[config.mk]
export PLATFORM = asap7
export DESIGN_NAME = bt656_decoder
export DESIGN_NICKNAME = d
export VERILOG_FILES = /design/src/rtl/bt656_pkg.sv /design/src/rtl/bt656_trs_detect.sv /design/src/rtl/bt656_decoder.sv
export SDC_FILE = /design/constraint.sdc
export NUM_CORES = 1
export LEC_CHECK = 0
export ABC_AREA = 1
export BUFFER_PORTS_ARGS = -buffer_cell BUFx3_ASAP7_75t_R
export CORE_MARGIN = 2
export CORE_UTILIZATION = 45
export CORNER = WC
export CTS_CLUSTER_SIZE = 16
export DETAILED_ROUTE_END_ITERATION = 16
export GPL_TIMING_DRIVEN = 0
export MAX_ROUTING_LAYER = M5
export PLACE_DENSITY = 0.74
export SLEW_MARGIN = 0
export SYNTH_ARGS = -nofsm -noshare
export SYNTH_HDL_FRONTEND = slang
export SYNTH_SLANG_ARGS = --single-unit
[constraint.sdc]
# times in ps, capacitances in fF
create_clock -name clock -period 2500 [get_ports clock]
set_input_delay 625 -clock clock [delete_from_list [all_inputs] [get_ports clock]]
set_output_delay 625 -clock clock [all_outputs]
set_load 2 [all_outputs]
[src/rtl/bt656_pkg.sv]
// Shared constants, TRS state encoding and XY protection helper for the BT.656 receiver.
package bt656_pkg;

  localparam logic [7:0] PRE_FF = 8'hFF;
  localparam logic [7:0] PRE_00 = 8'h00;

  localparam int XY_ONE = 7;
  localparam int XY_F   = 6;
  localparam int XY_V   = 5;
  localparam int XY_H   = 4;

  typedef enum logic [2:0] {
    BLANK  = 3'd0,
    ACTIVE = 3'd1,
    P_FF   = 3'd2,
    P_00   = 3'd3,
    P_0000 = 3'd4
  } trs_state_t;

  function automatic logic [3:0] xy_prot(input logic f, input logic v, input logic h);
    return {v ^ h, f ^ h, f ^ v, f ^ v ^ h};
  endfunction

endpackage

[src/rtl/bt656_trs_detect.sv]
// Preamble tracker and XY decoder: flags valid/invalid codes, aborted preambles,
// and whether the current preamble interrupted an active line.
module bt656_trs_detect
  import bt656_pkg::*;
(
  input  logic       clock,
  input  logic       reset_n,
  input  logic [7:0] bt_data,
  output logic       video_byte,
  output logic       code_valid,
  output logic       code_err,
  output logic       abort,
  output logic       line_open,
  output logic       f,
  output logic       v,
  output logic       h
);

  trs_state_t state_reg, state_next;
  logic       line_open_reg, line_open_next;
  logic       xy_ok;

  assign xy_ok = bt_data[XY_ONE] &&
                 (bt_data[3:0] == xy_prot(bt_data[XY_F], bt_data[XY_V], bt_data[XY_H]));

  always_ff @(posedge clock or negedge reset_n) begin
    if (!reset_n) begin
      state_reg     <= BLANK;
      line_open_reg <= 1'b0;
    end else begin
      state_reg     <= state_next;
      line_open_reg <= line_open_next;
    end
  end

  always_comb begin
    state_next     = state_reg;
    line_open_next = line_open_reg;
    case (state_reg)
      BLANK, ACTIVE: begin
        if (bt_data == PRE_FF) begin
          state_next     = P_FF;
          line_open_next = (state_reg == ACTIVE);
        end
      end
      P_FF: begin
        if (bt_data == PRE_00)      state_next = P_00;
        else if (bt_data != PRE_FF) state_next = BLANK;
      end
      P_00: begin
        if (bt_data == PRE_00)      state_next = P_0000;
        else if (bt_data == PRE_FF) state_next = P_FF;
        else                        state_next = BLANK;
      end
      P_0000: begin
        // Only a clean SAV for an active line re-enters ACTIVE.
        if (xy_ok && !bt_data[XY_H] && !bt_data[XY_V]) state_next = ACTIVE;
        else                                            state_next = BLANK;
      end
      default: state_next = BLANK;
    endcase
  end

  always_comb begin
    video_byte = (state_reg == ACTIVE) && (bt_data != PRE_FF);
    code_valid = (state_reg == P_0000) && xy_ok;
    code_err   = (state_reg == P_0000) && !xy_ok;
    abort      = ((state_reg == P_FF) || (state_reg == P_00)) &&
                 (bt_data != PRE_00) && (bt_data != PRE_FF);
    line_open  = line_open_reg;
    f          = bt_data[XY_F];
    v          = bt_data[XY_V];
    h          = bt_data[XY_H];
  end

endmodule

[src/rtl/bt656_decoder.sv]
// BT.656 receiver: turns the 4:2:2 byte stream into {C,Y} Avalon-ST pixels framed per field,
// with lock tracking and saturating error accounting.
module bt656_decoder
  import bt656_pkg::*;
#(
  parameter int ACTIVE_PIXELS = 720,
  parameter int ACTIVE_LINES  = 288,
  parameter int LOCK_COUNT    = 4
) (
  input  logic        clock,
  input  logic        reset_n,
  input  logic [7:0]  bt_data,
  output logic [15:0] av_data,
  output logic        av_valid,
  output logic        av_sop,
  output logic        av_eop,
  output logic        field,
  output logic        vblank,
  output logic        locked,
  output logic        prot_err,
  output logic        sync_err,
  output logic        len_err,
  output logic [15:0] err_count
);

  localparam int PW = $clog2(2 * ACTIVE_PIXELS + 2);
  localparam int LW = $clog2(ACTIVE_LINES + 2);
  localparam int KW = $clog2(LOCK_COUNT + 1);

  localparam logic [PW-1:0] LINE_BYTES = PW'(2 * ACTIVE_PIXELS);
  localparam logic [PW-1:0] BYTE_SAT   = PW'(2 * ACTIVE_PIXELS + 1);
  localparam logic [PW-2:0] NUM_PIX    = (PW-1)'(ACTIVE_PIXELS);
  localparam logic [PW-2:0] LAST_PIX   = (PW-1)'(ACTIVE_PIXELS - 1);
  localparam logic [LW-1:0] NUM_LINES  = LW'(ACTIVE_LINES);
  localparam logic [LW-1:0] LAST_LINE  = LW'(ACTIVE_LINES - 1);
  localparam logic [LW-1:0] LINE_SAT   = LW'(ACTIVE_LINES + 1);
  localparam logic [KW-1:0] LOCK_MAX   = KW'(LOCK_COUNT);

  logic video_byte, code_valid, code_err, abort, line_open, xy_f, xy_v, xy_h;

  bt656_trs_detect u_trs (
    .clock      (clock),
    .reset_n    (reset_n),
    .bt_data    (bt_data),
    .video_byte (video_byte),
    .code_valid (code_valid),
    .code_err   (code_err),
    .abort      (abort),
    .line_open  (line_open),
    .f          (xy_f),
    .v          (xy_v),
    .h          (xy_h)
  );

  logic          field_reg, field_next, vblank_reg, vblank_next;
  logic [KW-1:0] lock_cnt_reg, lock_cnt_next;
  logic          locked_reg, locked_next;
  logic          line_emit_reg, line_emit_next;
  logic [PW-1:0] byte_cnt_reg, byte_cnt_next;
  logic [7:0]    chroma_reg, chroma_next;
  logic [LW-1:0] line_cnt_reg, line_cnt_next, line_inc;
  logic [15:0]   av_data_reg, av_data_next;
  logic          av_valid_reg, av_valid_next, av_sop_reg, av_sop_next, av_eop_reg, av_eop_next;
  logic          prot_err_reg, prot_err_next, sync_err_reg, sync_err_next, len_err_reg, len_err_next;
  logic [15:0]   err_count_reg, err_count_next;
  logic [16:0]   err_sum;

  logic          sav, eav, v_edge, line_full, line_short, sync_hit;
  logic [PW-2:0] pix;

  assign sav        = code_valid && !xy_h;
  assign eav        = code_valid && xy_h;
  assign v_edge     = code_valid && xy_v && !vblank_reg;
  assign line_full  = eav && line_open && (byte_cnt_reg == LINE_BYTES);
  assign line_short = eav && line_open && (byte_cnt_reg != LINE_BYTES);
  assign sync_hit   = abort && line_open;
  assign pix        = byte_cnt_reg[PW-1:1];

  // Only full-length lines advance the line index, so a short line also suppresses EOP.
  assign line_inc = (line_full && line_cnt_reg != LINE_SAT) ? line_cnt_reg + LW'(1) : line_cnt_reg;

  always_comb begin
    field_next     = field_reg;
    vblank_next    = vblank_reg;
    lock_cnt_next  = lock_cnt_reg;
    line_emit_next = line_emit_reg;
    byte_cnt_next  = byte_cnt_reg;
    chroma_next    = chroma_reg;
    line_cnt_next  = line_inc;
    av_data_next   = av_data_reg;
    av_valid_next  = 1'b0;
    av_sop_next    = 1'b0;
    av_eop_next    = 1'b0;
    prot_err_next  = code_err;
    sync_err_next  = sync_hit;
    len_err_next   = line_short;

    if (code_valid) begin
      field_next  = xy_f;
      vblank_next = xy_v;
    end

    if (code_err || sync_hit)
      lock_cnt_next = '0;
    else if (code_valid && lock_cnt_reg != LOCK_MAX)
      lock_cnt_next = lock_cnt_reg + KW'(1);
    locked_next = (lock_cnt_next == LOCK_MAX);

    if (v_edge) begin
      line_cnt_next = '0;
      if (line_inc != '0 && line_inc != NUM_LINES) len_err_next = 1'b1;
    end

    if (sav) begin
      byte_cnt_next  = '0;
      line_emit_next = !xy_v && locked_next;
    end else if (video_byte) begin
      if (byte_cnt_reg != BYTE_SAT) byte_cnt_next = byte_cnt_reg + PW'(1);
      if (!byte_cnt_reg[0]) begin
        chroma_next = bt_data;
      end else if (line_emit_reg && pix < NUM_PIX) begin
        av_valid_next = 1'b1;
        av_data_next  = {chroma_reg, bt_data};
        av_sop_next   = (pix == '0) && (line_cnt_reg == '0);
        av_eop_next   = (pix == LAST_PIX) && (line_cnt_reg == LAST_LINE);
      end
    end

    err_sum = {1'b0, err_count_reg} + 17'(prot_err_next) + 17'(sync_err_next) + 17'(len_err_next);
    err_count_next = err_sum[16] ? 16'hFFFF : err_sum[15:0];
  end

  always_ff @(posedge clock or negedge reset_n) begin
    if (!reset_n) begin
      field_reg     <= 1'b0;
      vblank_reg    <= 1'b0;
      lock_cnt_reg  <= '0;
      locked_reg    <= 1'b0;
      line_emit_reg <= 1'b0;
      byte_cnt_reg  <= '0;
      chroma_reg    <= '0;
      line_cnt_reg  <= '0;
      av_data_reg   <= '0;
      av_valid_reg  <= 1'b0;
      av_sop_reg    <= 1'b0;
      av_eop_reg    <= 1'b0;
      prot_err_reg  <= 1'b0;
      sync_err_reg  <= 1'b0;
      len_err_reg   <= 1'b0;
      err_count_reg <= '0;
    end else begin
      field_reg     <= field_next;
      vblank_reg    <= vblank_next;
      lock_cnt_reg  <= lock_cnt_next;
      locked_reg    <= locked_next;
      line_emit_reg <= line_emit_next;
      byte_cnt_reg  <= byte_cnt_next;
      chroma_reg    <= chroma_next;
      line_cnt_reg  <= line_cnt_next;
      av_data_reg   <= av_data_next;
      av_valid_reg  <= av_valid_next;
      av_sop_reg    <= av_sop_next;
      av_eop_reg    <= av_eop_next;
      prot_err_reg  <= prot_err_next;
      sync_err_reg  <= sync_err_next;
      len_err_reg   <= len_err_next;
      err_count_reg <= err_count_next;
    end
  end

  assign av_data   = av_data_reg;
  assign av_valid  = av_valid_reg;
  assign av_sop    = av_sop_reg;
  assign av_eop    = av_eop_reg;
  assign field     = field_reg;
  assign vblank    = vblank_reg;
  assign locked    = locked_reg;
  assign prot_err  = prot_err_reg;
  assign sync_err  = sync_err_reg;
  assign len_err   = len_err_reg;
  assign err_count = err_count_reg;

endmodule

==> impl_metrics.toml, run 1 <==
[outcome]
status = "finished clean"

[cells_and_area]
fin_nets = 651
mostFrequentLayoutCells = "100 x INVx1, 77 x DFFASRHQNx1, 77 x TIEHIx1"
num_antenna_cells = 0
multiInputGateArea_um2 = 31.8
fill_cells = 773
regArea_um2 = 29.2
syn_to_final_growth_pct = 18.7
final_area_um2 = 80.0
layout_commonest_cell = "INVx1"
drive_gt1_share_pct = 23.4
final_cells = 732

[synth]
synth_flop_cell = "DFFASRHQNx1"
synth_top_area_share_pct = 43.3
yosysTopAreaCell = "DFFASRHQNx1"
async_reset_ff_share_pct = 100
yosys_warnings = 1
synth_seq_area_share_pct = 43.3
synthTopCellsByArea = "DFFASRHQNx1 43%, NOR2x1 6.8%, INVx1 6.5%, AO21x1 6.4%, NAND2x1 5.2%"
syn_area_per_cell_um2 = 0.134
yosys.cell_types.count = 40
synth_cells = 502
netlist_area_um2 = 67.4
synth_seq_cells = 77

[floorplanning]
start_util_pct = 46.7
pin_count = 51
die-area_um2 = 264
die_h_um = 16.2
die_x_um = 16.2
row_count = 44
core_um2 = 144

[worst_setup_path]
crit_required_ps = 2566
startpoint_type = "input port"
critPathTopFamily = "simple AND/OR/NAND/NOR gates"
reg2reg_slack_ps = 1368
crit_start = "bt_data[4]"
reg2reg_from = "byte_cnt_reg[8]$_DFFE_PN0P_"
r2r_cells = 25
endpoint_kind = "flop"
path_common_cell = "NAND2x1"
cp_num_buf_inv = 2
cp_slowest_cell = "FAx1"
path_depth = 25
crit_end = "err_count[13]$_DFF_PN0_"
reg2reg_to = "err_count[13]$_DFF_PN0_"
worstPathMaxFanout = 8
cp_data_arrival_time_ps = 1594
worst-setup-path-type = "input port to flop"
critical_path.max_stage_delay_ps = 95

[sta]
slew_headroom_pct = 67.4
slew_violations = 0
tightest_slew_ps = 104
period_minus_slack_ps = 1528
skew_ps = 6.91
fmax_mhz = 655
setup_tns_ps = 0
fin_crit_sh_pct = 61.1
rsz0062_at_grt = "no"
finalHoldViolCount = 0
setup_viol = 0

[global_route]
grt_pass1_wl_mm = 2.07
grt_max_degree = 33
grtUsageTotal_pct = 7.76
grt_overflow = 0
grt_pass1_vias = 4462

[power_and_ir_drop]
ir_drop_mv = 0.303
powerDensity_nw_per_um2 = 761
power_leakage_nw = 931

[min_path]
hold_path_class = "flop to flop"
hp-start = "err_count[15]$_DFF_PN0_"

[cts]
cts_resized = 0
clk_pin_slew_ps = 39
clk_path_buf_depth = 2
ctsHoldBuffers = 0
post-cts-setup-buffers = 0
cts_max_level = 3
cts.sinks = 77
cts_tree = "built"
clock-root-buffer = "BUFx4"
clk_latency_ps = 95
numCtsBuffers = 9

[placed_design]
dp_hpwl_um = 993
dp_cells = 716
gp_congestion = 0.614
placed_area_um2 = 78.1
port_buffers = 48

[route]
via_count = 4451
drt_pass1_iterations = 4
first_iter_violations = 71
drt-total-wl_mm = 1.24
antenna_left = 0
drc = 0
vias_per_cell = 6.08
detail_route.wl_per_cell_um = 1.69

[flow_run]
drv_cap = 0
==> cells by family (layout without fill, tap and decap cells) <==
kind of cell	count (synthesis)	count (layout)	synth area share, %
AOI/OAI and AO/OA	92	92	13.9
xor gates and xnor gates	13	13	3.16
adders and majority gates	2	2	0.606
buffers and inverters	122	188	9.39
DFF	77	77	43.3
other	1	77	0.0649
and+or+nand+nor	195	195	29.5
==> synthesized netlist by cell type (2+ instances only) <==
| library cell | count |
|---|---|
| NAND2x1 | 40 |
| AO21x1 | 49 |
| AND4x1 | 8 |
| NAND3x2 | 2 |
| NAND3x1 | 6 |
| AND2x4 | 3 |
| BUFx6f | 4 |
| OR3x1 | 13 |
| OA211x2 | 4 |
| NOR3x2 | 2 |
| BUFx3 | 3 |
| FAx1 | 2 |
| AOI211x1 | 2 |
| AND3x1 | 26 |
| NAND2x2 | 12 |
| NOR2x1 | 52 |
| AND4x2 | 2 |
| AOI21x1 | 10 |
| DFFASRHQNx1 | 77 |
| OAI21x1 | 20 |
| XOR2x2 | 10 |
| AND3x4 | 2 |
| XNOR2x1 | 2 |
| BUFx2 | 8 |
| INVx2 | 5 |
| AND5x1 | 4 |
| OA21x2 | 6 |
| AND2x2 | 17 |
| INVx1 | 100 |
==> worst register-to-register path, delay by kind of cell, from the launching register on <==
family / cells / stage delay, ps
buf+inv: 2 / 42
simple gates: 17 / 690
compound gates: 4 / 112
fa+ha+maj: 2 / 146
flops: 1 / 118
==> routing by layer <==
| layer | GRT usage (%) | up-vias | wire length, µm |
|---|---|---|---|
| M7 | - | - | 0 |
| M6 | - | 0 | 0 |
| M5 | 1.97 | 0 | 44 |
| M4 | 2.36 | 38 | 109 |
| M3 | 12.4 | 201 | 632 |
| M2 | 12.2 | 2450 | 454 |
| M1 | - | 1762 | - |
==> report_power, final <==
part / internal [W] / switching, W
sequential: 0.0000258 / 0.00000196
clock: 0.00000722 / 0.0000108
combinational: 0.00000677 / 0.00000741
total: 0.0000398 / 0.0000201
==> how the worst min path moves through the flow <==
stage                         endpoint  slack (ps)  cells past startpoint
3_5_place_dp   err_count[15]$_DFF_PN0_          81                      1
4_1_cts        err_count[15]$_DFF_PN0_          82                      1
3_3_place_gp   err_count[15]$_DFF_PN0_          82                      1
5_1_grt        err_count[15]$_DFF_PN0_          84                      1
6_report       err_count[15]$_DFF_PN0_          83                      1
2_1_floorplan  err_count[15]$_DFF_PN0_          78                      1
==> per-stage QoR <==
step	hold slack (ps)	total power [W]	util (%)	setup slack [ps]
floorplan	78.1	0.0000391	-	951
global placement	82.1	0.0000431	53.7	890
detailed placement	81.2	0.0000437	54.1	874
CTS	82.4	0.0000615	55.4	974
global route	84.1	0.0000632	55.4	937
finish	82.9	0.0000608	55.4	972
==> final cells by class <==
type                    instances  share of cell area, %
multi-input cells             302                   39.8
inverters                     105                   5.84
tie cells                      77                   4.21
flip-flops and latches         77                   36.5
well taps                      88                   3.21
clock buffers                  10                   1.37
plain buffers                  17                   2.08
clock inverters                 6                  0.948
repair buffers                 50                   6.07
Power figures use the tool's default switching activity.
==> run 2, diff against run 1 <==
--- a/config.mk
+++ b/config.mk
@@ -5,7 +5,7 @@
 export SDC_FILE = /design/constraint.sdc
 export NUM_CORES = 1
 export LEC_CHECK = 0
-export ABC_AREA = 1
+export ABC_AREA = 0
 export BUFFER_PORTS_ARGS = -buffer_cell BUFx3_ASAP7_75t_R
 export CORE_MARGIN = 2
 export CORE_UTILIZATION = 45
@@ -14,7 +14,7 @@
 export DETAILED_ROUTE_END_ITERATION = 16
 export GPL_TIMING_DRIVEN = 0
 export MAX_ROUTING_LAYER = M5
-export PLACE_DENSITY = 0.74
+export PLACE_DENSITY = 0.77
 export SLEW_MARGIN = 0
 export SYNTH_ARGS = -nofsm -noshare
 export SYNTH_HDL_FRONTEND = slang
==> constraint.sdc (replaced) <==
# times in ps, capacitances in fF
create_clock -name clock -period 1340 [get_ports clock]
set_input_delay 335 -clock clock [delete_from_list [all_inputs] [get_ports clock]]
set_output_delay 335 -clock clock [all_outputs]
set_load 2 [all_outputs]
==> run 2 against run 1 <==
Against the previous run: sequential share of layout area grew 2.4 points; flip-flop and latch count stayed put; area after synthesis decreased by 10%; synthesized cell count decreased by 15%; setup slack got worse by 960 ps; first-iteration DRC count rose by 14%; global-route usage fell by 0.19 points; sequential power increased by 110%.
==> impl_metrics.toml, run 2 <==
[synth]
synth_seq_cells = 77
synthTopCellsByArea = "DFFASRHQNx1 48%, INVx1 5.6%, AO21x1 5.1%, OR3x1 3.6%, AND2x2 3.3%"
syn_area_per_cell_um2 = 0.141
netlist_area_um2 = 60.3
yosysTopAreaCell = "DFFASRHQNx1"
synth_seq_area_share_pct = 48.4
synth_cells = 427
yosys_warnings = 1
synth_top_area_share_pct = 48.4
synth_flop_cell = "DFFASRHQNx1"
async_reset_ff_share_pct = 100
yosys.cell_types.count = 34
ys_top_cells_by_count = "77 x DFFASRHQNx1, 77 x INVx1, 35 x AO21x1"

[route]
antenna_left = 0
detail_route.wl_per_cell_um = 1.75
drc = 0
via_count = 4264
vias_per_cell = 6.31
drt_pass1_iterations = 4
drt-total-wl_mm = 1.18
first_iter_violations = 81

[sta]
setup_tns_ps = 0
tightest_slew_ps = 112
skew_ps = 6.12
setup_viol = 0
period_minus_slack_ps = 1329
finalHoldViolCount = 0
fin_crit_sh_pct = 99.2
holdWs_ps = 96.6
slew_headroom_pct = 64.9
slew_violations = 0
fmax_mhz = 752

[global_route]
grt_pass1_wl_mm = 1.86
grt_overflow = 0
grt_max_degree = 31
grt_pass1_vias = 3766
grtUsageTotal_pct = 7.57

[cts]
ctsHoldBuffers = 0
clk_latency_ps = 92
cts_max_level = 3
clk_path_buf_depth = 2
clock-root-buffer = "BUFx4"
clk_pin_slew_ps = 35
cts.sinks = 77
cts_tree = "built"
numCtsBuffers = 9

[cells_and_area]
fin_nets = 599
final_cells = 676
fill_cells = 675
drive_gt1_share_pct = 32.9
utilization_pct = 57.5
num_antenna_cells = 0
mostFrequentLayoutCells = "77 x DFFASRHQNx1, 77 x TIEHIx1, 76 x INVx1"
multiInputGateArea_um2 = 26.2
regArea_um2 = 29.2
syn_to_final_growth_pct = 24.2

[worst_setup_path]
worstPathMaxFanout = 7
reg2reg_from = "u_trs.state_reg[0]$_DFFE_PN0P_"
r2r_cells = 21
startpoint_type = "input port"
reg2reg_slack_ps = 168
reg2reg_to = "err_count[5]$_DFF_PN0_"
worst-setup-path-type = "input port to flop"
cp_data_arrival_time_ps = 1391
crit_required_ps = 1402
endpoint_kind = "flop"
crit_end = "err_count[5]$_DFF_PN0_"
crit_start = "bt_data[4]"

[floorplanning]
row_count = 42
core_um2 = 130
die-area_um2 = 243
start_util_pct = 46.3
die_x_um = 15.6
pin_count = 51
die_h_um = 15.6

[power_and_ir_drop]
power.total_w = 0.000131
power_leakage_nw = 860
ir_drop_mv = 0.821
powerDensity_nw_per_um2 = 1750

[min_path]
hold_path_class = "flop to flop"

[placed_design]
dp_hpwl_um = 891
gp_congestion = 0.635
port_buffers = 47
dp_cells = 636

[flow_run]
drv_cap = 0

[outcome]
status = "finished clean"
[run 2: how the worst min path moves through the flow]
stage,from,to,slack (ps),depth (start not counted)
3_3_place_gp,u_trs.line_open$_DFFE_PN0P_,u_trs.line_open$_DFFE_PN0P_,93,1
2_1_floorplan,u_trs.line_open$_DFFE_PN0P_,u_trs.line_open$_DFFE_PN0P_,87,1
5_1_grt,err_count[11]$_DFF_PN0_,err_count[11]$_DFF_PN0_,101,1
3_5_place_dp,err_count[11]$_DFF_PN0_,err_count[11]$_DFF_PN0_,96,1
6_report,u_trs.line_open$_DFFE_PN0P_,u_trs.line_open$_DFFE_PN0P_,97,1
4_1_cts,err_count[11]$_DFF_PN0_,err_count[11]$_DFF_PN0_,96,1
[run 2: critical path, stage by stage]
cell	delay [ps]
BUFx3	23
BUFx6f	29
INVx2	16
OR5x1	67
OR3x1	52
OR5x2	100
OR3x1	52
XNOR2x2	40
OA211x2	56
OA21x2	46
FAx1	83
NAND2x1	41
FAx1	53
INVx1	22
OR3x1	55
OR4x1	62
OR3x1	55
OR3x1	54
INVx1	25
AND5x2	60
BUFx6f	34
AO21x1	26
[run 2: cell type report]
type | count | share of cell area [%]
flip-flops and latches | 77 | 38.9
multi-input cells | 254 | 35.0
repair buffers | 73 | 8.81
inverters | 77 | 4.51
tie cells | 77 | 4.49
well taps | 84 | 3.27
plain buffers | 18 | 2.53
clock buffers | 12 | 2.00
clock inverters | 4 | 0.447
[run 2: cell families (layout without fill, tap and decap cells)]
logic type / count (synthesis) / in the layout / share of synthesized area (%)
other cells: 1 / 77 / 0.0725
compound gates: 76 / 76 / 12.9
simple gates: 156 / 156 / 24.2
buf+inv: 95 / 184 / 8.41
xor+xnor: 20 / 20 / 5.32
flops: 77 / 77 / 48.4
fa+ha+maj: 2 / 2 / 0.677
[run 2: through the flow]
stage          instance area, µm²  setup WS (ps)
3_5_place_dp                 71.0           -219
2_1_floorplan                63.8           -105
3_3_place_gp                 70.3           -201
4_1_cts                      73.5           11.2
5_1_grt                      74.9          -9.53
6_report                     74.9           11.0
[run 2: routing by layer]
layer	part of all wire [%]	wire [µm]	track usage (%)	vias up
M1	-	-	-	1637
M2	37	432	12.6	2343
M3	51	604	11.9	238
M4	8.4	99	1.37	46
M5	3.8	45	2.39	0
M6	0	0	-	0
M7	0	0	-	-
[run 2: timing repair]
| action | CTS | global route |
|---|---|---|
| setup buffers | 9 | 14 |
| resized for setup | 1 | 6 |
| gates cloned | 0 | 1 |
| setup endpoints to repair | 16 | 13 |
| pin swaps | 8 | 13 |
| hold endpoints to repair | 0 | 0 |
[run 2: where the power goes]
part	total (W)	switching, W	internal [W]
Combinational	0.0000357	0.0000171	0.0000179
Clock	0.0000361	0.0000186	0.0000175
Sequential	0.0000595	0.00000751	0.0000518
==> run 3, diff against run 2 <==
--- a/config.mk
+++ b/config.mk
@@ -5,9 +5,9 @@
 export SDC_FILE = /design/constraint.sdc
 export NUM_CORES = 1
 export LEC_CHECK = 0
-export ABC_AREA = 0
+export ABC_AREA = 1
 export BUFFER_PORTS_ARGS = -buffer_cell BUFx3_ASAP7_75t_R
-export CORE_MARGIN = 2
+export CORE_MARGIN = 1
 export CORE_UTILIZATION = 45
 export CORNER = WC
 export CTS_CLUSTER_SIZE = 16
==> run 3 against run 2 <==
Against the previous run: critical path depth grew 4; non-clock buffer count shrank 23; final area up 6.7%; fmax grew 7.6%; flip-flop and latch count is the same; count of clock-buffer cells in the layout unchanged; setup slack improved by 93 ps.
==> impl_metrics.toml, run 3 (synthesis gave the netlist of run 1 again) <==
[placed_design]
port_buffers = 48
dp_hpwl_um = 965
gp_congestion = 0.609

[cells_and_area]
regArea_um2 = 29.2
utilization_pct = 53.9
num_antenna_cells = 0
syn_to_final_growth_pct = 18.7
layout_commonest_cell = "INVx1"
multiInputGateArea_um2 = 31.8
drive_gt1_share_pct = 23.3
fill_cells = 766
mostFrequentLayoutCells = "100 x INVx1, 77 x DFFASRHQNx1, 77 x TIEHIx1"
fin_nets = 652

[power_and_ir_drop]
internal_power_w = 0.0000778
pwr-share-comb_pct = 23.8
ir_drop_mv = 0.487
switching_share_pct = 31.0
seq_power_share_pct = 45.7
power.switching_w = 0.0000353
power.share.clock_pct = 30.5
power_leakage_nw = 936
powerDensity_nw_per_um2 = 1430

[min_path]
hold_path_class = "flop to flop"

[sta]
rsz0062_at_grt = "no"
fin_crit_sh_pct = 92.2
period_minus_slack_ps = 1236
setup_viol = 0
slew_violations = 0
tightest_slew_ps = 101
skew_ps = 6.18
finalHoldViolCount = 0
slew_headroom_pct = 68.4
setup_tns_ps = 0
fmax_mhz = 809

[global_route]
grtUsageTotal_pct = 10.2
grt_max_degree = 30
grt_pass1_vias = 4460
grt_pass1_wl_mm = 2.03
grt_overflow = 0

[route]
detail_route.wl_per_cell_um = 1.63
drc = 0
drt-total-wl_mm = 1.20
vias_per_cell = 6.05
via_count = 4434
drt_pass1_iterations = 4
first_iter_violations = 58
antenna_left = 0

[worst_setup_path]
worst-setup-path-type = "input port to flop"
crit_required_ps = 1401
critical_path.max_stage_delay_ps = 91
path_common_cell = "NAND2x2"
cp_slowest_cell = "FAx1"
startpoint_type = "input port"
cp_data_arrival_time_ps = 1296
worstPathMaxFanout = 10
cp_num_buf_inv = 3
critPathTopFamily = "simple AND/OR/NAND/NOR gates"
endpoint_kind = "flop"

[floorplanning]
start_util_pct = 45.4
die_x_um = 14.2
die_h_um = 14.2
die-area_um2 = 203
row_count = 45
pin_count = 51
core_um2 = 148

[cts]
clock-root-buffer = "BUFx4"
ctsHoldBuffers = 0
post-cts-setup-buffers = 0
cts.sinks = 77
clk_path_buf_depth = 2
cts_max_level = 3
clk_latency_ps = 92
cts_tree = "built"
clk_pin_slew_ps = 33
cts_resized = 0
numCtsBuffers = 9

[outcome]
status = "finished clean"

[flow_run]
drv_cap = 0
==> run 3: changes by cell type in the layout (fill, tap and decap cells not counted), moves of 7 or more <==
cell | previous run | this run
BUFx2 | 31 | 8
OA21x2 | 19 | 6
NAND2x2 | 0 | 12
NOR2x1 | 22 | 52
OAI21x1 | 7 | 20
AO21x1 | 35 | 49
OR3x1 | 25 | 13
XNOR2x2 | 11 | 0
NAND2x1 | 19 | 40
OR4x1 | 8 | 1
INVx1 | 76 | 100
OR2x2 | 11 | 1
==> run 3: power groups by stage <==
stage / sequential (W) / clock, W / combinational (W)
2_1_floorplan: 0.0000527 / 0 / 0.0000196
3_3_place_gp: 0.0000532 / 0 / 0.0000262
3_5_place_dp: 0.0000534 / 0 / 0.0000272
4_1_cts: 0.0000521 / 0.0000354 / 0.0000272
5_1_grt: 0.0000525 / 0.0000372 / 0.0000287
6_report: 0.0000521 / 0.0000348 / 0.0000272
==> run 3: path summary, 6_finish.rpt <==
path                            slack (ps)  cells after the start                      end                 startpoint
worst min register to register          84                      1  err_count[15]$_DFF_PN0_    err_count[15]$_DFF_PN0_
min in group asynchronous              238                      1  av_data[10]$_DFFE_PN0P_                    reset_n
max in group asynchronous              958                      3        len_err$_DFF_PN0_                    reset_n
worst min-delay path                    84                      1  err_count[15]$_DFF_PN0_    err_count[15]$_DFF_PN0_
worst max register to register         213                     26  err_count[13]$_DFF_PN0_  line_cnt_reg[0]$_DFF_PN0_
worst max-delay path                   104                     26  err_count[13]$_DFF_PN0_                 bt_data[2]
==> run 3: area by class of cell <==
class	count	share of cell area, %
Multi-Input combinational cell	302	39.8
Sequential cell	77	36.5
Timing Repair Buffer	51	6.23
Inverter	105	5.83
Tie cell	77	4.21
Tap cell	90	3.28
Buffer	17	2.08
Clock buffer	12	1.88
Clock inverter	2	0.237
==> run 3: metrics by stage <==
stage	setup WS [ps]	instances	power [W]	area [µm²]	hold slack (ps)
2_1_floorplan	80.6	578	0.0000723	70.7	78.1
3_3_place_gp	20.4	716	0.0000794	77.5	82.1
3_5_place_dp	10.8	719	0.0000805	78.3	82.8
4_1_cts	104	733	0.000115	80.0	83.1
5_1_grt	67.3	733	0.000118	80.0	86.8
6_report	104	733	0.000114	80.0	83.5
==> run 3: worst reg2reg max path, stage delays in order (launching register included) <==
cell,delay (ps)
DFFASRHQNx1,133
INVx1,48
AND4x1,57
NAND3x1,23
INVx1,22
NOR2x1,26
NAND3x2,65
OAI21x1,39
NAND2x2,36
INVx2,23
AOI21x1,23
NOR2x1,24
NAND2x1,23
AOI21x1,20
FAx1,91
NAND2x1,51
FAx1,51
AND3x2,51
AND2x4,35
NAND2x2,26
NOR2x2,25
AND3x4,49
AND3x4,42
AND2x2,38
INVx1,20
OR3x1,26
OA21x2,31
==> run 3: per-layer routing <==
metal / wire [µm] / vias up / GRT usage (%)
M1: - / 1760 / -
M2: 449 / 2422 / 17.7
M3: 611 / 216 / 16.0
M4: 97 / 36 / 1.94
M5: 39 / 0 / 2.54
M6: 0 / 0 / -
M7: 0 / - / -
